## config.mk

```make
export PLATFORM = asap7
export DESIGN_NAME = awb_gain_flat
export DESIGN_NICKNAME = d
export VERILOG_FILES = /design/src/rtl/awb_gain_pkg.sv /design/src/rtl/awb_gain_if.sv /design/src/rtl/awb_gain_serial_div.sv /design/src/rtl/awb_gain.sv /design/src/flat_wrapper.sv
export SDC_FILE = /design/constraint.sdc
export NUM_CORES = 1
export LEC_CHECK = 0
export ABC_CLOCK_PERIOD_IN_PS = 670
export BUFFER_PORTS_ARGS = -buffer_cell BUFx3_ASAP7_75t_R
export CORE_UTILIZATION = 40
export CORNER = BC
export CTS_CLUSTER_SIZE = 28
export DETAILED_ROUTE_END_ITERATION = 8
export PLACE_DENSITY = 0.63
export SETUP_SLACK_MARGIN = 30.0
export SLEW_MARGIN = 20
export SYNTH_ARGS = -nofsm -noshare
export SYNTH_HDL_FRONTEND = slang
export SYNTH_SLANG_ARGS = --single-unit
```

## constraint.sdc

```tcl
# times in ps, capacitances in fF
create_clock -name clk -period 670 [get_ports clk]
set_clock_uncertainty 5 [all_clocks]
set_input_delay 100.5 -clock clk [delete_from_list [all_inputs] [get_ports clk]]
set_output_delay 100.5 -clock clk [all_outputs]
set_load 0.5 [all_outputs]
```

## src/rtl/awb_gain_pkg.sv

```systemverilog
// Shared constants, FSM state type and arithmetic helpers for the
// gray-world auto-white-balance block.
package awb_gain_pkg;

    localparam int DATA_W    = 8;
    localparam int GAIN_FRAC = 6;
    localparam int GAIN_W    = 10;
    localparam int DVD_W     = DATA_W + GAIN_FRAC;      // divider dividend / quotient width
    localparam int PROD_W    = DATA_W + GAIN_W;         // pixel * gain product width
    localparam int SH_W      = PROD_W - GAIN_FRAC;      // product after dropping fraction bits

    localparam logic [GAIN_W-1:0] UNITY_GAIN = GAIN_W'(1 << GAIN_FRAC);
    localparam logic [GAIN_W-1:0] GAIN_MAX   = '1;

    localparam logic [1:0] RED   = 2'd0;
    localparam logic [1:0] GREEN = 2'd1;
    localparam logic [1:0] BLUE  = 2'd2;

    typedef enum logic [1:0] {
        S_IDLE  = 2'd0,
        S_DIV_R = 2'd1,
        S_DIV_B = 2'd2,
        S_LOAD  = 2'd3
    } awb_state_t;

    // Clamp a raw quotient into the Q4.6 gain range; a zero divisor maps to the maximum.
    function automatic logic [GAIN_W-1:0] sat_gain(input logic [DVD_W-1:0] quo,
                                                   input logic             div_zero);
        if (div_zero || (quo > DVD_W'(GAIN_MAX)))
            return GAIN_MAX;
        else
            return quo[GAIN_W-1:0];
    endfunction

    // Multiply a pixel by a Q4.6 gain, truncate the fraction and saturate to 8 bits.
    function automatic logic [DATA_W-1:0] apply_gain(input logic [DATA_W-1:0] value,
                                                     input logic [GAIN_W-1:0] gain);
        logic [PROD_W-1:0] prod;
        logic [SH_W-1:0]   shifted;
        prod    = PROD_W'(value) * PROD_W'(gain);
        shifted = SH_W'(prod >> GAIN_FRAC);
        if (|shifted[SH_W-1:DATA_W])
            return '1;
        else
            return shifted[DATA_W-1:0];
    endfunction

endpackage

```

## src/rtl/awb_gain_if.sv

```systemverilog
// Signal bundle between the white-balance block and its neighbours:
// frame means in, pixel stream in and out, gain status out.
interface awb_gain_if;
    import awb_gain_pkg::*;

    logic              mean_valid_i;
    logic [DATA_W-1:0] r_mean_i;
    logic [DATA_W-1:0] g_mean_i;
    logic [DATA_W-1:0] b_mean_i;
    logic              valid_i;
    logic [1:0]        color_i;
    logic [DATA_W-1:0] value_i;
    logic              valid_o;
    logic [1:0]        color_o;
    logic [DATA_W-1:0] value_o;
    logic [GAIN_W-1:0] gain_r_o;
    logic [GAIN_W-1:0] gain_b_o;
    logic              gain_ready_o;
    logic              busy_o;

    // The white-balance block itself
    modport slave (
        input  mean_valid_i, r_mean_i, g_mean_i, b_mean_i,
        input  valid_i, color_i, value_i,
        output valid_o, color_o, value_o,
        output gain_r_o, gain_b_o, gain_ready_o, busy_o
    );

    // Whoever drives means and pixels and consumes the corrected stream
    modport master (
        output mean_valid_i, r_mean_i, g_mean_i, b_mean_i,
        output valid_i, color_i, value_i,
        input  valid_o, color_o, value_o,
        input  gain_r_o, gain_b_o, gain_ready_o, busy_o
    );
endinterface

```

## src/rtl/awb_gain_serial_div.sv

```systemverilog
// Restoring serial divider, one quotient bit per clock, fixed DVD_W-cycle run.
// The saturated gain lands in o_quot on the final iteration edge and o_done
// pulses the following cycle. A new start may coincide with the final
// iteration of the previous run; the finished result is still captured.
module serial_div
    import awb_gain_pkg::*;
(
    input  logic              clk,
    input  logic              rst,
    input  logic              i_start,
    input  logic [DVD_W-1:0]  i_dividend,
    input  logic [DATA_W-1:0] i_divisor,
    output logic              o_last,
    output logic              o_done,
    output logic [GAIN_W-1:0] o_quot
);
    localparam int CNT_W = $clog2(DVD_W);

    logic              r_busy;
    logic [CNT_W-1:0]  r_cnt;
    logic [DVD_W-1:0]  r_dvd;
    logic [DATA_W-1:0] r_dvs;
    logic [DATA_W-1:0] r_rem;
    logic [DVD_W-1:0]  r_quo;
    logic              r_done;
    logic [GAIN_W-1:0] r_quot;

    logic [DATA_W:0]   w_trial;
    logic              w_fits;
    logic [DATA_W-1:0] w_rem_next;
    logic [DVD_W-1:0]  w_quo_next;

    // One restoring step: bring down the next dividend bit, subtract if it fits.
    always_comb begin
        w_trial    = {r_rem, r_dvd[DVD_W-1]};
        w_fits     = (w_trial >= {1'b0, r_dvs});
        w_rem_next = w_fits ? DATA_W'(w_trial - {1'b0, r_dvs}) : DATA_W'(w_trial);
        w_quo_next = {r_quo[DVD_W-2:0], w_fits};
    end

    assign o_last = r_busy && (r_cnt == CNT_W'(DVD_W - 1));
    assign o_done = r_done;
    assign o_quot = r_quot;

    // Iteration state; a start overrides the working registers but not the finished result.
    always_ff @(posedge clk) begin
        if (rst) begin
            r_busy <= 1'b0;
            r_cnt  <= '0;
            r_dvd  <= '0;
            r_dvs  <= '0;
            r_rem  <= '0;
            r_quo  <= '0;
            r_done <= 1'b0;
            r_quot <= '0;
        end else begin
            r_done <= 1'b0;
            if (r_busy) begin
                r_dvd <= {r_dvd[DVD_W-2:0], 1'b0};
                r_rem <= w_rem_next;
                r_quo <= w_quo_next;
                if (o_last) begin
                    r_busy <= 1'b0;
                    r_done <= 1'b1;
                    r_quot <= sat_gain(w_quo_next, (r_dvs == '0));
                end else begin
                    r_cnt <= r_cnt + 1'b1;
                end
            end
            if (i_start) begin
                r_busy <= 1'b1;
                r_cnt  <= '0;
                r_dvd  <= i_dividend;
                r_dvs  <= i_divisor;
                r_rem  <= '0;
                r_quo  <= '0;
            end
        end
    end

endmodule

```

## src/rtl/awb_gain.sv

```systemverilog
// Gray-world auto white balance: latches frame means, derives red and blue
// gains against green with a shared serial divider, and applies the active
// gains to the pixel stream with a single register stage.
module awb_gain
    import awb_gain_pkg::*;
(
    input  logic       clk,
    input  logic       rst,
    awb_gain_if.slave  bus
);
    awb_state_t        r_state;
    awb_state_t        w_state_next;

    logic [DATA_W-1:0] r_g_mean;
    logic [DATA_W-1:0] r_b_mean;
    logic [GAIN_W-1:0] r_gain_r;
    logic [GAIN_W-1:0] r_gain_b;
    logic [GAIN_W-1:0] r_gain_r_pend;
    logic              r_gain_ready;

    logic              r_valid;
    logic [1:0]        r_color;
    logic [DATA_W-1:0] r_value;
    logic [DATA_W-1:0] w_pix_value;

    logic              w_div_start;
    logic [DVD_W-1:0]  w_dividend;
    logic [DATA_W-1:0] w_divisor;
    logic              w_div_last;
    logic              w_div_done;
    logic [GAIN_W-1:0] w_div_quot;

    serial_div u_div (
        .clk        (clk),
        .rst        (rst),
        .i_start    (w_div_start),
        .i_dividend (w_dividend),
        .i_divisor  (w_divisor),
        .o_last     (w_div_last),
        .o_done     (w_div_done),
        .o_quot     (w_div_quot)
    );

    // FSM state register.
    always_ff @(posedge clk) begin
        if (rst) r_state <= S_IDLE;
        else     r_state <= w_state_next;
    end

    // Next state and divider launches. The red division starts straight from the
    // input means so both divisions fit back to back with no setup cycle.
    always_comb begin
        w_state_next = r_state;
        w_div_start  = 1'b0;
        w_dividend   = '0;
        w_divisor    = '0;
        case (r_state)
            S_IDLE: begin
                if (bus.mean_valid_i) begin
                    w_state_next = S_DIV_R;
                    w_div_start  = 1'b1;
                    w_dividend   = {bus.g_mean_i, {GAIN_FRAC{1'b0}}};
                    w_divisor    = bus.r_mean_i;
                end
            end
            S_DIV_R: begin
                if (w_div_last) begin
                    w_state_next = S_DIV_B;
                    w_div_start  = 1'b1;
                    w_dividend   = {r_g_mean, {GAIN_FRAC{1'b0}}};
                    w_divisor    = r_b_mean;
                end
            end
            S_DIV_B: begin
                if (w_div_last) w_state_next = S_LOAD;
            end
            S_LOAD: begin
                w_state_next = S_IDLE;
            end
            default: w_state_next = S_IDLE;
        endcase
    end

    // Keep green and blue means for the second division; means arriving while busy are dropped.
    always_ff @(posedge clk) begin
        if (rst) begin
            r_g_mean <= '0;
            r_b_mean <= '0;
        end else if ((r_state == S_IDLE) && bus.mean_valid_i) begin
            r_g_mean <= bus.g_mean_i;
            r_b_mean <= bus.b_mean_i;
        end
    end

    // Park the red result until blue is ready so both gains switch on the same edge.
    always_ff @(posedge clk) begin
        if (rst) begin
            r_gain_r_pend <= UNITY_GAIN;
            r_gain_r      <= UNITY_GAIN;
            r_gain_b      <= UNITY_GAIN;
            r_gain_ready  <= 1'b0;
        end else begin
            r_gain_ready <= 1'b0;
            if ((r_state == S_DIV_B) && w_div_done)
                r_gain_r_pend <= w_div_quot;
            if (r_state == S_LOAD) begin
                r_gain_r     <= r_gain_r_pend;
                r_gain_b     <= w_div_quot;
                r_gain_ready <= 1'b1;
            end
        end
    end

    // Per-pixel gain selection; green and the reserved code pass through.
    always_comb begin
        w_pix_value = bus.value_i;
        case (bus.color_i)
            RED:     w_pix_value = apply_gain(bus.value_i, r_gain_r);
            BLUE:    w_pix_value = apply_gain(bus.value_i, r_gain_b);
            default: w_pix_value = bus.value_i;
        endcase
    end

    // Pixel output stage, always running regardless of the gain FSM.
    always_ff @(posedge clk) begin
        if (rst) begin
            r_valid <= 1'b0;
            r_color <= '0;
            r_value <= '0;
        end else begin
            r_valid <= bus.valid_i;
            r_color <= bus.color_i;
            r_value <= w_pix_value;
        end
    end

    assign bus.valid_o      = r_valid;
    assign bus.color_o      = r_color;
    assign bus.value_o      = r_value;
    assign bus.gain_r_o     = r_gain_r;
    assign bus.gain_b_o     = r_gain_b;
    assign bus.gain_ready_o = r_gain_ready;
    assign bus.busy_o       = (r_state != S_IDLE);

endmodule

```

## src/flat_wrapper.sv

```systemverilog
// flat-port wrapper written by rule: the top's interface ports become plain ports
module awb_gain_flat import awb_gain_pkg::*;
  (clk, rst, bus_mean_valid_i, bus_r_mean_i, bus_g_mean_i, bus_b_mean_i, bus_valid_i, bus_color_i, bus_value_i, bus_valid_o, bus_color_o, bus_value_o, bus_gain_r_o, bus_gain_b_o, bus_gain_ready_o, bus_busy_o);
  awb_gain_if bus_i ();
  input  logic clk;
  input  logic rst;
  input wire logic [$bits(bus_i.mean_valid_i)-1:0] bus_mean_valid_i;
  input wire logic [$bits(bus_i.r_mean_i)-1:0] bus_r_mean_i;
  input wire logic [$bits(bus_i.g_mean_i)-1:0] bus_g_mean_i;
  input wire logic [$bits(bus_i.b_mean_i)-1:0] bus_b_mean_i;
  input wire logic [$bits(bus_i.valid_i)-1:0] bus_valid_i;
  input wire logic [$bits(bus_i.color_i)-1:0] bus_color_i;
  input wire logic [$bits(bus_i.value_i)-1:0] bus_value_i;
  output wire logic [$bits(bus_i.valid_o)-1:0] bus_valid_o;
  output wire logic [$bits(bus_i.color_o)-1:0] bus_color_o;
  output wire logic [$bits(bus_i.value_o)-1:0] bus_value_o;
  output wire logic [$bits(bus_i.gain_r_o)-1:0] bus_gain_r_o;
  output wire logic [$bits(bus_i.gain_b_o)-1:0] bus_gain_b_o;
  output wire logic [$bits(bus_i.gain_ready_o)-1:0] bus_gain_ready_o;
  output wire logic [$bits(bus_i.busy_o)-1:0] bus_busy_o;
  assign bus_i.mean_valid_i = bus_mean_valid_i;
  assign bus_i.r_mean_i = bus_r_mean_i;
  assign bus_i.g_mean_i = bus_g_mean_i;
  assign bus_i.b_mean_i = bus_b_mean_i;
  assign bus_i.valid_i = bus_valid_i;
  assign bus_i.color_i = bus_color_i;
  assign bus_i.value_i = bus_value_i;
  assign bus_valid_o = bus_i.valid_o;
  assign bus_color_o = bus_i.color_o;
  assign bus_value_o = bus_i.value_o;
  assign bus_gain_r_o = bus_i.gain_r_o;
  assign bus_gain_b_o = bus_i.gain_b_o;
  assign bus_gain_ready_o = bus_i.gain_ready_o;
  assign bus_busy_o = bus_i.busy_o;
  awb_gain u_core (.clk(clk), .rst(rst), .bus(bus_i));
endmodule
```

## asap7_excerpts/config.mk

```make
# From asap7/config.mk (excerpt)
# A value set with ?= is a default, which the design's own settings replace.
export DONT_USE_CELLS          = *x1p*_ASAP7* *xp*_ASAP7*
export DONT_USE_CELLS          += SDF* ICG*
export MIN_ROUTING_LAYER       ?= M2
export MIN_CLK_ROUTING_LAYER   ?= M4
export MAX_ROUTING_LAYER       ?= M7
```

## asap7_excerpts/tech.lef

```lef
# From asap7/lef/asap7_tech_1x_201209.lef (excerpt)
LAYER M1
  TYPE ROUTING ;
  DIRECTION VERTICAL ;
  PITCH 0.036 ;
  WIDTH 0.018 ;
END M1
LAYER M2
  TYPE ROUTING ;
  DIRECTION HORIZONTAL ;
  WIDTH 0.018 ;
  PITCH 0.045 0.036 ;
END M2
LAYER M3
  TYPE ROUTING ;
  DIRECTION VERTICAL ;
  PITCH 0.036 ;
  WIDTH 0.018 ;
END M3
LAYER M4
  TYPE ROUTING ;
  DIRECTION HORIZONTAL ;
  PITCH 0.048 ;
  WIDTH 0.024 ;
END M4
LAYER M5
  TYPE ROUTING ;
  DIRECTION VERTICAL ;
  PITCH 0.048 ;
  WIDTH 0.024 ;
END M5
LAYER M6
  TYPE ROUTING ;
  DIRECTION HORIZONTAL ;
  PITCH 0.064 ;
  WIDTH 0.032 ;
END M6
LAYER M7
  TYPE ROUTING ;
  DIRECTION VERTICAL ;
  PITCH 0.064 ;
  WIDTH 0.032 ;
  TYPE ROUTING ;
  DIRECTION VERTICAL ;
END M7
# From asap7/lef/asap7sc7p5t_28_R_1x_220121a.lef (excerpt)
SITE asap7sc7p5t
  CLASS CORE ;
  SIZE 0.054 BY 0.270 ;
END asap7sc7p5t
```

## asap7_excerpts/setRC.tcl

```tcl
# From asap7/setRC.tcl (excerpt)
# kohm/um and fF/um, for estimates until the routed wires are extracted.
set_layer_rc -layer M2 -resistance 4.62311E-02 -capacitance 1.84542E-01
set_layer_rc -layer M3 -resistance 3.63251E-02 -capacitance 1.53955E-01
set_layer_rc -layer M4 -resistance 2.03083E-02 -capacitance 1.89434E-01
set_layer_rc -layer M5 -resistance 1.93005E-02 -capacitance 1.71593E-01
set_layer_rc -layer M6 -resistance 1.18619E-02 -capacitance 1.76146E-01
set_layer_rc -layer M7 -resistance 1.25311E-02 -capacitance 1.47030E-01
set_wire_rc -signal -resistance 3.23151E-02 -capacitance 1.73323E-01
set_wire_rc -clock -resistance 5.13971E-02 -capacitance 1.44549E-01
```

## asap7_excerpts/cells.lib

```liberty
/* Parts of the Liberty data used for synthesis and timing (excerpt, values as in the source). It
   holds, for a selection of cell families, the type with the most total area after synthesis. It
   also covers part of the worst setup path after layout. Some of that path's arcs have their delay
   table, in full. Where several tables fit an arc's edges, the slowest sets its delay; tables that
   set no delay on this path are left out. The other tables are samples, cut to their first index
   points. Units and nominal conditions, the same in each file, are given once. Everything else is
   left out. */
/* asap7/lib/NLDM/asap7sc7p5t_AO_RVT_FF_nldm_211120.lib.gz */
library (asap7sc7p5t_AO_RVT_FF_nldm_211120) {
  delay_model : table_lookup;
  capacitive_load_unit (1,ff);
  leakage_power_unit : "1pW";
  time_unit : "1ps";
  voltage_unit : "1V";
  nom_temperature : 0;
  nom_voltage : 0.77;
  operating_conditions (PVT_0P77V_0C) {
    process : 1;
    temperature : 0;
    voltage : 0.77;
  }
  lu_table_template (delay_template_7x7_x1) {
    variable_1 : input_net_transition;
    variable_2 : total_output_net_capacitance;
  }
  cell (AO221x1_ASAP7_75t_R) {
    area : 0.1458;
    pin (Y) {
      direction : output;
      function : "(A1 * A2) + (B1 * B2) + (C)";
      max_capacitance : 46.08;
      timing () {
        related_pin : "B2";
        timing_sense : positive_unate;
        timing_type : combinational;
        when : "(A1 * !A2 * B1 * !C)";
        cell_fall (delay_template_7x7_x1) {
          index_1 ("5, 10, 20, 40, 80, 160, 320");
          index_2 ("0.72, 1.44, 2.88, 5.76, 11.52, 23.04, 46.08");
          values ( \
            "19.5926, 22.1633, 26.4181, 33.8227, 47.5166, 74.258, 127.511", \
            "20.8026, 23.3764, 27.6375, 35.0425, 48.7337, 75.4726, 128.737", \
            "23.7469, 26.3068, 30.5529, 37.9616, 51.6606, 78.4013, 131.662", \
            "28.5926, 31.1914, 35.5188, 42.9569, 56.6796, 83.4307, 136.692", \
            "35.4573, 38.1383, 42.5092, 50.0169, 63.801, 90.7247, 143.997", \
            "45.0151, 47.9127, 52.4456, 60.0678, 73.9159, 101.102, 154.481", \
            "59.1597, 62.4552, 67.3839, 75.3204, 89.4566, 116.106, 169.434" \
          );
        }
      }
    }
    pin (A1) {
      direction : input;
      capacitance : 0.524398;
      rise_capacitance : 0.51688;
      fall_capacitance : 0.524398;
    }
    pin (A2) {
      direction : input;
      capacitance : 0.490212;
      rise_capacitance : 0.487368;
      fall_capacitance : 0.490212;
    }
    pin (B1) {
      direction : input;
      capacitance : 0.570435;
      rise_capacitance : 0.570421;
      fall_capacitance : 0.570435;
    }
    pin (B2) {
      direction : input;
      capacitance : 0.537586;
      rise_capacitance : 0.537586;
      fall_capacitance : 0.532511;
    }
    pin (C) {
      direction : input;
      capacitance : 0.534412;
      rise_capacitance : 0.526688;
      fall_capacitance : 0.534412;
    }
  }
}
/* asap7/lib/NLDM/asap7sc7p5t_INVBUF_RVT_FF_nldm_220122.lib.gz */
library (asap7sc7p5t_INVBUF_RVT_FF_nldm_211120) {
  lu_table_template (delay_template_7x7_x1) {
    variable_1 : input_net_transition;
    variable_2 : total_output_net_capacitance;
  }
  cell (INVx1_ASAP7_75t_R) {
    area : 0.04374;
    pin (Y) {
      direction : output;
      function : "!A";
      max_capacitance : 46.08;
      timing () {
        related_pin : "A";
        timing_sense : negative_unate;
        timing_type : combinational;
        cell_rise (delay_template_7x7_x1) {
          index_1 ("5, 10, 20, 40, 80, 160, 320");
          index_2 ("0.72, 1.44, 2.88, 5.76, 11.52, 23.04, 46.08");
          values ( \
            "5.14806, 7.10554, 10.9386, 18.4988, 33.611, 63.8098, 124.057", \
            "6.61307, 8.77241, 12.5882, 20.1878, 35.2695, 65.3812, 125.717", \
            "8.68634, 11.5546, 16.0743, 23.6779, 38.7117, 68.7532, 129.057", \
            "11.5826, 15.3862, 21.4407, 30.6086, 45.8807, 76.0423, 136.01", \
            "15.5679, 20.7902, 28.861, 41.2033, 59.6935, 89.9615, 149.886", \
            "21.3729, 28.3053, 39.0587, 55.8996, 80.5968, 117.616, 178.899", \
            "30.1036, 39.2435, 53.6985, 75.924, 109.691, 159.007, 233.942" \
          );
        }
      }
    }
    pin (A) {
      direction : input;
      capacitance : 0.683716;
      rise_capacitance : 0.683678;
      fall_capacitance : 0.683716;
    }
  }
}
/* asap7/lib/NLDM/asap7sc7p5t_OA_RVT_FF_nldm_211120.lib.gz */
library (asap7sc7p5t_OA_RVT_FF_nldm_211120) {
  cell (OA211x2_ASAP7_75t_R) {
    area : 0.11664;
    leakage_power () {
      value : 109.87;
    }
    pin (Y) {
      direction : output;
      function : "(A1 * B * C) + (A2 * B * C)";
      max_capacitance : 92.16;
    }
    pin (A1) {
      direction : input;
      capacitance : 0.541166;
      rise_capacitance : 0.536639;
      fall_capacitance : 0.541166;
    }
    pin (A2) {
      direction : input;
      capacitance : 0.570419;
      rise_capacitance : 0.570067;
      fall_capacitance : 0.570419;
    }
    pin (B) {
      direction : input;
      capacitance : 0.437017;
      rise_capacitance : 0.437017;
      fall_capacitance : 0.430291;
    }
    pin (C) {
      direction : input;
      capacitance : 0.447261;
      rise_capacitance : 0.447261;
      fall_capacitance : 0.439142;
    }
  }
}
/* asap7/lib/NLDM/asap7sc7p5t_SIMPLE_RVT_FF_nldm_211120.lib.gz */
library (asap7sc7p5t_SIMPLE_RVT_FF_nldm_250407) {
  lu_table_template (delay_template_7x7) {
    variable_1 : input_net_transition;
    variable_2 : total_output_net_capacitance;
  }
  power_lut_template (power_template_7x7) {
    variable_1 : input_transition_time;
    variable_2 : total_output_net_capacitance;
  }
  cell (AND2x2_ASAP7_75t_R) {
    area : 0.08748;
    cell_leakage_power : 91.3895;
    leakage_power () {
      value : 91.3895;
    }
    pin (Y) {
      direction : output;
      function : "(A * B)";
      max_capacitance : 92.16;
    }
    pin (A) {
      direction : input;
      capacitance : 0.565527;
      rise_capacitance : 0.565527;
      fall_capacitance : 0.554236;
    }
    pin (B) {
      direction : input;
      capacitance : 0.577011;
      rise_capacitance : 0.576139;
      fall_capacitance : 0.577011;
    }
  }
  cell (FAx1_ASAP7_75t_R) {
    area : 0.20412;
    cell_leakage_power : 145.43;
    leakage_power () {
      value : 145.43;
    }
    pin (CON) {
      direction : output;
      function : "(!A * !B) + (!A * !CI) + (!B * !CI)";
      max_capacitance : 46.08;
      internal_power () {
        related_pin : "CI";
        rise_power (power_template_7x7) {
          index_1 ("5, 10");
          index_2 ("0.72, 1.44");
          values ( \
            "0.563796, 0.567679", \
            "0.555499, 0.561588" \
          );
        }
      }
    }
    pin (SN) {
      direction : output;
      function : "(A * B * !CI) + (A * !B * CI) + (!A * B * CI) + (!A * !B * !CI)";
      max_capacitance : 46.08;
      timing () {
        related_pin : "B";
        timing_sense : non_unate;
        timing_type : combinational;
        cell_fall (delay_template_7x7) {
          index_1 ("5, 10, 20, 40, 80, 160, 320");
          index_2 ("0.72, 1.44, 2.88, 5.76, 11.52, 23.04, 46.08");
          values ( \
            "26.0642, 35.2077, 53.072, 88.2657, 158.28, 298.339, 577.99", \
            "27.3898, 36.5802, 54.5155, 89.7752, 159.843, 299.853, 579.414", \
            "30.2927, 39.5261, 57.5141, 92.8292, 163.034, 303.031, 582.783", \
            "35.8554, 45.5019, 63.7409, 99.1487, 169.394, 309.532, 589.118", \
            "43.9678, 55.1111, 75.2914, 111.829, 182.271, 322.397, 602.209", \
            "55.5913, 68.6726, 92.3052, 133.974, 207.855, 348.594, 628.31", \
            "72.643, 88.2233, 116.248, 165.319, 250.596, 399.648, 681" \
          );
        }
      }
    }
    pin (A) {
      direction : input;
      capacitance : 2.04328;
      rise_capacitance : 2.04328;
      fall_capacitance : 2.0414;
    }
    pin (B) {
      direction : input;
      capacitance : 2.24198;
      rise_capacitance : 2.23871;
      fall_capacitance : 2.24198;
    }
    pin (CI) {
      direction : input;
      capacitance : 1.65129;
      rise_capacitance : 1.64904;
      fall_capacitance : 1.65129;
    }
  }
}
/* asap7/lib/NLDM/asap7sc7p5t_SEQ_RVT_FF_nldm_220123.lib */
library (asap7sc7p5t_SEQ_RVT_FF_nldm_220123) {
  power_lut_template (passive_power_template_7x1) {
    variable_1 : input_transition_time;
  }
  cell (DFFHQNx1_ASAP7_75t_R) {
    area : 0.2916;
    leakage_power () {
      value : 150.698;
    }
    pin (QN) {
      direction : output;
      function : "IQN";
      max_capacitance : 46.08;
    }
    pin (CLK) {
      direction : input;
      capacitance : 0.52201;
      rise_capacitance : 0.517449;
      fall_capacitance : 0.52201;
      internal_power () {
        when : "(!D * !QN)";
        fall_power (passive_power_template_7x1) {
          index_1 ("5, 10, 20");
          values ( \
            "0.729938, 0.724046, 0.718802" \
          );
        }
      }
    }
    pin (D) {
      direction : input;
      capacitance : 0.62135;
      rise_capacitance : 0.62135;
      fall_capacitance : 0.619256;
    }
    ff (IQN,IQNN) {
      clocked_on : "CLK";
      next_state : "!D";
    }
  }
}
```

# After elaboration in Yosys (flattened, before gate mapping)
# Cells that the tools add are included.
classes:
  magnitude_cmp: 2
  bitwise_logic: 2
  mux: 24
  multipliers: 2
  n_reduce_logical: 16
  eq_ne: 8
  n_addsub: 2
op_table:
  columns: ["op", "n"]
  rows:
  - ["2-to-1 mux 14 bit", 4]
  - ["2-to-1 mux 8 bit", 5]
  - ["multiplier 8 x 10 -> 18 bit", 2]
  - ["case mux 8 bit (2 select lines)", 2]
  - ["case mux 14 bit (2 select lines)", 1]
  - ["greater-than comparator 14 x 10 -> 1 bit (second input constant)", 1]
  - ["2-to-1 mux 10 bit", 1]
  - [">= comparator 9 x 8 -> 1 bit", 1]
  - ["logical NOT 8 bit", 1]
  - ["case mux 2 bit (4 select lines)", 1]
  - ["OR reduction 4 bit", 2]
  - ["subtractor 8 bit", 1]
  - ["== test 2 bit (second input constant)", 3]
  - ["2-to-1 mux 1 bit", 6]
  - ["2-to-1 mux 2 bit", 3]
  - ["inequality test 2 bit (second input constant)", 3]
  - ["adder 4 x 1 -> 4 bit (second input constant)", 1]
  - ["== test 4 bit (second input constant)", 1]
  - ["logical NOT 2 bit", 2]
  - ["AND reduction 2 bit", 2]
  - ["nonzero test 2 bit", 2]
  - ["OR reduction 2 bit", 2]
  - ["logical AND 1 bit", 3]
  - ["AND reduction 3 bit", 1]
  - ["4 further kinds", 5]
word_totals:
  reg_bits: 119
  in_bits: 38
  out_inout_bits: 33
  word_cells: 74

# Longest topological paths before layout
depth:
  ltp_word: 5
  mapped_depth: 23
  mapped_depth_nobuf: 21

# Hierarchy
# Synthesis repeated with hierarchy kept, for this count alone.
unflattened:
  hier_cells: 1327
  area_unflattened_um2: 158.047
by_module_without_submodules:
  columns: ["mod", "seq_area_each_um2", "n_inst", "cells_each", "area_per_inst_um2"]
  rows:
  - ["awb_gain", 17.496, 1, 969, 112.630]
  - ["serial_div", 17.204, 1, 358, 45.417]

# Worst setup path after synthesis
# OpenSTA, ideal clock, no wires.
synth_path:
  path_kind: "input port to flip-flop"
  from: "input port bus_value_i[2]"
  to: "register u_core.r_value[2], in the netlist u_core.bus.value_o[2]"
  n_path_buf: 2
  t_required_ps: 656.5
  arrival_ps: 618.7
  cell_stages: 19
  setup_ps: 8.5
  setup_slack_ps: 37.8
  path_cell_list: "BUFx4f -> BUFx2 -> AND2x2 -> FAx1 -> XOR2x2 -> FAx1 -> INVx1 -> FAx1 -> FAx1 -> MAJx2 -> AO221x1 -> AO221x1 -> OA211x2 -> OA211x2 -> AOI211x1 -> XOR2x2 -> OR4x2 -> OA21x2 -> OA31x2"
synth_between:
  elab_chain_cells: 4
  elab_cells_between_ends: 7
  classes_between: "mul: 2; mux: 3; reduce/logical: 2"
synth_rtl:
  columns: ["item", "line", "source"]
  rows:
  - ["start: declaration", "flat_wrapper.sv:13", "input wire logic [$bits(bus_i.value_i)-1:0] bus_value_i;"]
  - ["multiplier 8 x 10 -> 18 bit", "awb_gain_pkg.sv:40", "prod = PROD_W'(value) * PROD_W'(gain);"]
  - ["OR reduction 4 bit", "awb_gain_pkg.sv:42", "if (|shifted[SH_W-1:DATA_W])"]
  - ["2-to-1 mux 8 bit", "awb_gain_pkg.sv:42", null]
  - ["case mux 8 bit (2 select lines) (*)", "awb_gain.sv:117", "case (bus.color_i)"]
  - ["end signal: assignment", "awb_gain.sv:133", "r_value <= w_pix_value;"]
  - ["end: declaration", "awb_gain.sv:23", "logic [DATA_W-1:0] r_value;"]
# Mark *: on every way between the ends. The rest lies on a longest branch, timed or not.
# A chain may end at the register's enable or synchronous reset.

# Worst setup path in the final report
layout_path:
  from: "input port bus_value_i[3]"
  to: "register u_core.r_value[0], in the netlist u_core.bus.value_o[0]"
# Same word-level chain as after synthesis.

# Cells and area after synthesis, for the excerpt's cell types
synth_cells_by_type:
  columns: ["cell", "n", "area_um2"]
  rows:
  - ["DFFHQNx1", 113, 32.951]
  - ["FAx1", 92, 18.779]
  - ["AND2x2", 152, 13.297]
  - ["OA211x2", 85, 9.914]
  - ["INVx1", 223, 9.754]
  - ["AO221x1", 15, 2.187]
  - ["other types (37)", 542, 59.253]
  - ["total", 1222, 146.135]

# Cell delays on the worst setup path of the routed design
# With extracted wires. A load is pins plus wire; the timer also models wire resistance, so a delay can differ from the table's value at that load.
layout_path_start:
  path_kind: "input port to flip-flop"
  input_arrival_ps: 100.5
layout_path_arcs:
  columns: ["cell", "arc", "edges", "input_wire_delay_ps", "in_slew_ps", "output_load_fF", "cell_delay_ps"]
  rows:
  - ["BUFx3", "A->Y", "rise->rise", 0.1, 0.2, 20.86, 23.1]
  - ["AND2x2", "B->Y", "rise->rise", 10.2, 57.9, 2.08, 25.4]
  - ["FAx1", "A->SN", "rise->fall", 0.0, 11.5, 2.29, 47.9]
  - ["XOR2x2", "A->Y", "fall->rise", 0.2, 49.0, 2.39, 34.3]
  - ["FAx1", "B->SN", "rise->fall", 0.2, 12.4, 0.85, 29.7]
  - ["INVx1", "A->Y", "fall->rise", 0.1, 21.8, 2.45, 15.1]
  - ["FAx1", "B->SN", "rise->rise", 0.2, 19.9, 5.06, 79.8]
  - ["FAx1", "B->CON", "rise->fall", 0.7, 106.1, 2.14, 38.5]
  - ["MAJx2", "C->Y", "fall->fall", 0.1, 47.6, 1.92, 29.1]
  - ["AO221x1", "B2->Y", "fall->fall", 0.2, 10.5, 1.22, 22.7]
  - ["AO221x1", "B1->Y", "fall->fall", 0.1, 11.4, 0.59, 20.1]
  - ["OA211x2", "C->Y", "fall->fall", 0.0, 8.1, 2.73, 30.6]
  - ["OA211x2", "C->Y", "fall->fall", 0.3, 14.7, 1.09, 29.5]
  - ["AOI211x1", "B->Y", "fall->rise", 0.1, 10.2, 1.14, 12.1]
  - ["XOR2x2", "B->Y", "rise->fall", 0.1, 17.5, 0.69, 20.4]
  - ["OR4x2", "D->Y", "fall->fall", 0.1, 6.6, 6.49, 40.5]
  - ["OA21x2", "A2->Y", "fall->fall", 2.0, 27.7, 0.69, 21.8]
  - ["OA21x2", "A1->Y", "fall->fall", 0.1, 6.8, 0.70, 16.1]
layout_path_end:
  arrival_ps: 651.8
  t_required_ps: 719.7
  setup_slack_ps: 68.0

==> impl_metrics.py <==
metrics = {
    "die": {
        "die_w_um": 21.1,
        "start_util_pct": 40.6,
        "ios": 71,
        "die_height_um": 21.1,
        "dieArea_um2": 446,
        "rows": 70,
        "core_um2": 360,
    },
    "logic_synthesis": {
        "synth_area_per_cell_um2": 0.120,
        "syn-instance-count": 1222,
        "synthTopCellsByCount": "INVx1 (223), AND2x2 (152), DFFHQNx1 (113)",
        "ys_types": 43,
        "ys.flop_type": "DFFHQNx1",
        "synth_top_area_cell": "DFFHQNx1",
        "synthArstFlopShare_pct": 0,
        "synth_area_leaders": "DFFHQNx1 (23%), FAx1 (13%), AND2x2 (9.1%), OA211x2 (6.8%), INVx1 (6.7%)",
        "syn-cell-area_um2": 146,
        "ys_seq_area_share_pct": 22.5,
        "ys_warn_count": 1,
        "synth_nets": 1352,
        "synth_seq_cells": 113,
        "synthDominantCellAreaShare_pct": 22.5,
        "yosysMostFrequentCell": "INVx1",
    },
    "worst_hold_path": {
        "min_path_cells": 1,
        "min_to": "u_core.u_div.r_dvd[12]",
        "hold_class": "register to register",
        "hold_start": "u_core.u_div.r_dvd[12]",
    },
    "run": {
        "max_cap_violations": 0,
    },
    "timing": {
        "rsz0062_at_grt": "no",
        "fmax_mhz": 1660,
        "hold_viol": 0,
        "period_minus_slack_ps": 602,
        "finalCritPeriodShare_pct": 89.9,
        "slew_headroom_pct": 25.8,
        "maxSlewViolCount": 0,
        "tns_ps": 0,
        "worstMarginPinSlew_ps": 238,
        "setup_viol": 0,
    },
    "worst_setup_path": {
        "cp-end-kind": "register",
        "crit_path_start_kind": "primary input",
        "crit_slowest_cell": "FAx1",
        "r2r_cells": 18,
        "crit_fanout": 24,
        "regToRegStartpoint": "u_core.bus.gain_r_o[3]",
        "ff2ff_setup_slack_ps": 74,
        "rr_endpoint": "u_core.bus.value_o[0]",
        "crit_required_ps": 720,
        "cp_data_arrival_time_ps": 652,
        "path_cells": "BUFx3, AND2x2, FAx1, XOR2x2, FAx1, INVx1, FAx1, FAx1, MAJx2, AO221x1, AO221x1, OA211x2, OA211x2, AOI211x1, XOR2x2, OR4x2, OA21x2, OA21x2",
        "criticalPathCategory": "primary input to register",
        "max_stage_delay_ps": 80,
        "crit_top_cell": "FAx1",
    },
    "power": {
        "pwr-share-clk_pct": 45.6,
        "p_int_w": 0.000537,
        "ir_drop_mv": 2.27,
        "p_sw_share_pct": 26.2,
        "pwr-share-comb_pct": 16.3,
        "p_per_area_nw_per_um2": 4590,
        "p_leak_nw": 116,
        "seq_power_share_pct": 38.1,
        "power_switching_w": 0.000191,
    },
    "clock_tree": {
        "postCtsHoldBufs": 0,
        "htreeDepth": 4,
        "numCtsBuffers": 17,
        "clkSinkCount": 113,
        "cts_tree": "built",
        "cts-resized-gates": 0,
        "cts_setup_buffers": 0,
        "cts.path.max_buffers": 2,
        "path_clk_slew_ps": 11,
        "insertion_delay_ps": 64,
        "ctsRootBufferMaster": "BUFx4",
    },
    "global_route": {
        "grt_pass1_wl_mm": 4.72,
        "grt_pass1_vias": 9631,
        "grt-ovfl-total": 0,
        "track_usage_pct": 7.98,
        "grt_max_degree": 56,
    },
    "layout": {
        "instances_no_fill": 1418,
        "drive_gt1_share_pct": 43.2,
        "area_delta_synth_final_pct": 8.50,
        "nNetsFinal": 1395,
        "n_antenna_cell": 0,
        "fin_util_pct": 44.0,
        "stdcell_area_um2": 159,
    },
    "drt": {
        "wire_per_inst_um": 2.01,
        "ant_nets": 0,
        "drt_wl_total_mm": 2.85,
        "drt_iter0_drc": 308,
        "vias": 9954,
        "post-route-drc-count": 0,
        "avgViaCountPerCell": 7.02,
        "dr.pass1.iters": 4,
    },
    "placement": {
        "port_buffers": 70,
        "place.detailed.hpwl_mm": 2.19,
        "gp_congestion": 0.596,
        "place_area_um2": 153,
        "dp_cells": 1386,
    },
    "outcome": {
        "outcome": "completed",
    },
}
[kinds of logic (layout without fill, tap and decap cells)]
family | after synthesis | count (layout) | synth area share [%]
and+or+nand+nor | 382 | 382 | 23.3
buffers and inverters | 282 | 338 | 9.63
AOI/OAI and AO/OA | 248 | 248 | 20.6
adders and majority gates | 117 | 117 | 15.1
DFF | 113 | 113 | 22.5
xor gates and xnor gates | 80 | 80 | 8.79
[flip-flops by register name, indices dropped and copies added (netlist names), 2 cells and up]
signal	cells
u_core.bus.color_o	2
u_core.bus.gain_b_o	10
u_core.bus.gain_r_o	10
u_core.bus.value_o	8
u_core.r_b_mean	8
u_core.r_g_mean	8
u_core.r_gain_r_pend	10
u_core.r_state	2
u_core.u_div.o_quot	10
u_core.u_div.r_cnt	4
u_core.u_div.r_dvd	8
u_core.u_div.r_dvs	8
u_core.u_div.r_quo	13
u_core.u_div.r_rem	8
[per-layer routing]
layer  wire, µm  GRT usage, %  vias to the layer above
M7            0             0                        -
M6            0             0                        0
M5           50          1.47                        0
M4          186          1.73                       54
M3         1540          17.6                      439
M2         1070          17.6                     5632
M1            -             -                     3829
[worst max-delay path: cells and delay by family]
kind,cells,cell delay [ps]
AND/OR/NAND/NOR,2,66
buffers and inverters,2,38
XOR/XNOR,2,55
adder cells (fa/ha/maj),5,225
AO/OA/AOI/OAI,7,153
[layout by cell type (no fill, tap or decap), types with 2 or more instances in the layout]
| cell | n |
|---|---|
| INVx1 | 223 |
| AND2x2 | 152 |
| DFFHQNx1 | 113 |
| FAx1 | 92 |
| OA211x2 | 85 |
| NAND2x1 | 84 |
| BUFx3 | 75 |
| XNOR2x2 | 50 |
| OA21x2 | 44 |
| NOR2x1 | 42 |
| OR2x2 | 33 |
| XOR2x2 | 29 |
| AO21x1 | 28 |
| MAJx2 | 25 |
| OR3x1 | 24 |
| AND3x1 | 22 |
| AO22x1 | 17 |
| AOI21x1 | 16 |
| BUFx10 | 16 |
| AO221x1 | 15 |
| OR4x1 | 10 |
| AOI211x1 | 10 |
| OAI21x1 | 9 |
| INVx2 | 7 |
| AO211x2 | 7 |
| AND4x1 | 6 |
| INVx3 | 5 |
| INVx6 | 4 |
| AOI22x1 | 3 |
| AO32x1 | 3 |
| OAI22x1 | 3 |
| OA31x2 | 3 |
| AO21x2 | 2 |
| AND2x4 | 2 |
| OA22x2 | 2 |
| AND5x1 | 2 |
| BUFx2 | 2 |
| BUFx24 | 2 |
| BUFx4f | 2 |
[worst max-delay path by stage]
stage                            from                    end  slack [ps]  cells past startpoint
5_1_grt        u_core.bus.gain_r_o[3]  u_core.bus.value_o[0]          55                     18
4_1_cts        u_core.bus.gain_r_o[3]  u_core.bus.value_o[0]          75                     18
3_3_place_gp           bus_value_i[3]  u_core.bus.value_o[2]          16                     18
2_1_floorplan          bus_value_i[2]  u_core.bus.value_o[2]          38                     19
6_report               bus_value_i[3]  u_core.bus.value_o[0]          68                     18
3_5_place_dp           bus_value_i[3]  u_core.bus.value_o[2]           7                     18
[per-stage QoR]
step                      hold WS [ps]  total power [W]  setup slack, ps
after floorplan                   33.4         0.000385             37.8
after global routing              36.4         0.000746             55.5
final                             35.2         0.000728             68.0
after global placement            34.8         0.000403             15.8
after detailed placement          34.7         0.000403             7.42
after CTS                         35.6         0.000731             74.9
[cell type report]
| cell class | count | area, µm² |
|---|---|---|
| fillers | 1867 | 202 |
| repair buffers | 75 | 6.56 |
| well taps | 140 | 4.08 |
| clock buffers | 24 | 4.86 |
| multi-input cells | 827 | 99.1 |
| clock inverters | 8 | 0.758 |
| inverters | 231 | 10.2 |
| flip-flops and latches | 113 | 33.0 |
[power by group through the flow]
stage	registers (W)	logic (W)	clock network, W
after floorplan	0.000282	0.000104	0
after global placement	0.000285	0.000118	0
after detailed placement	0.000285	0.000119	0
after CTS	0.000277	0.000119	0.000335
after global routing	0.000278	0.000124	0.000344
final	0.000277	0.000118	0.000332
No activity file was read; power rests on OpenSTA's default activity.
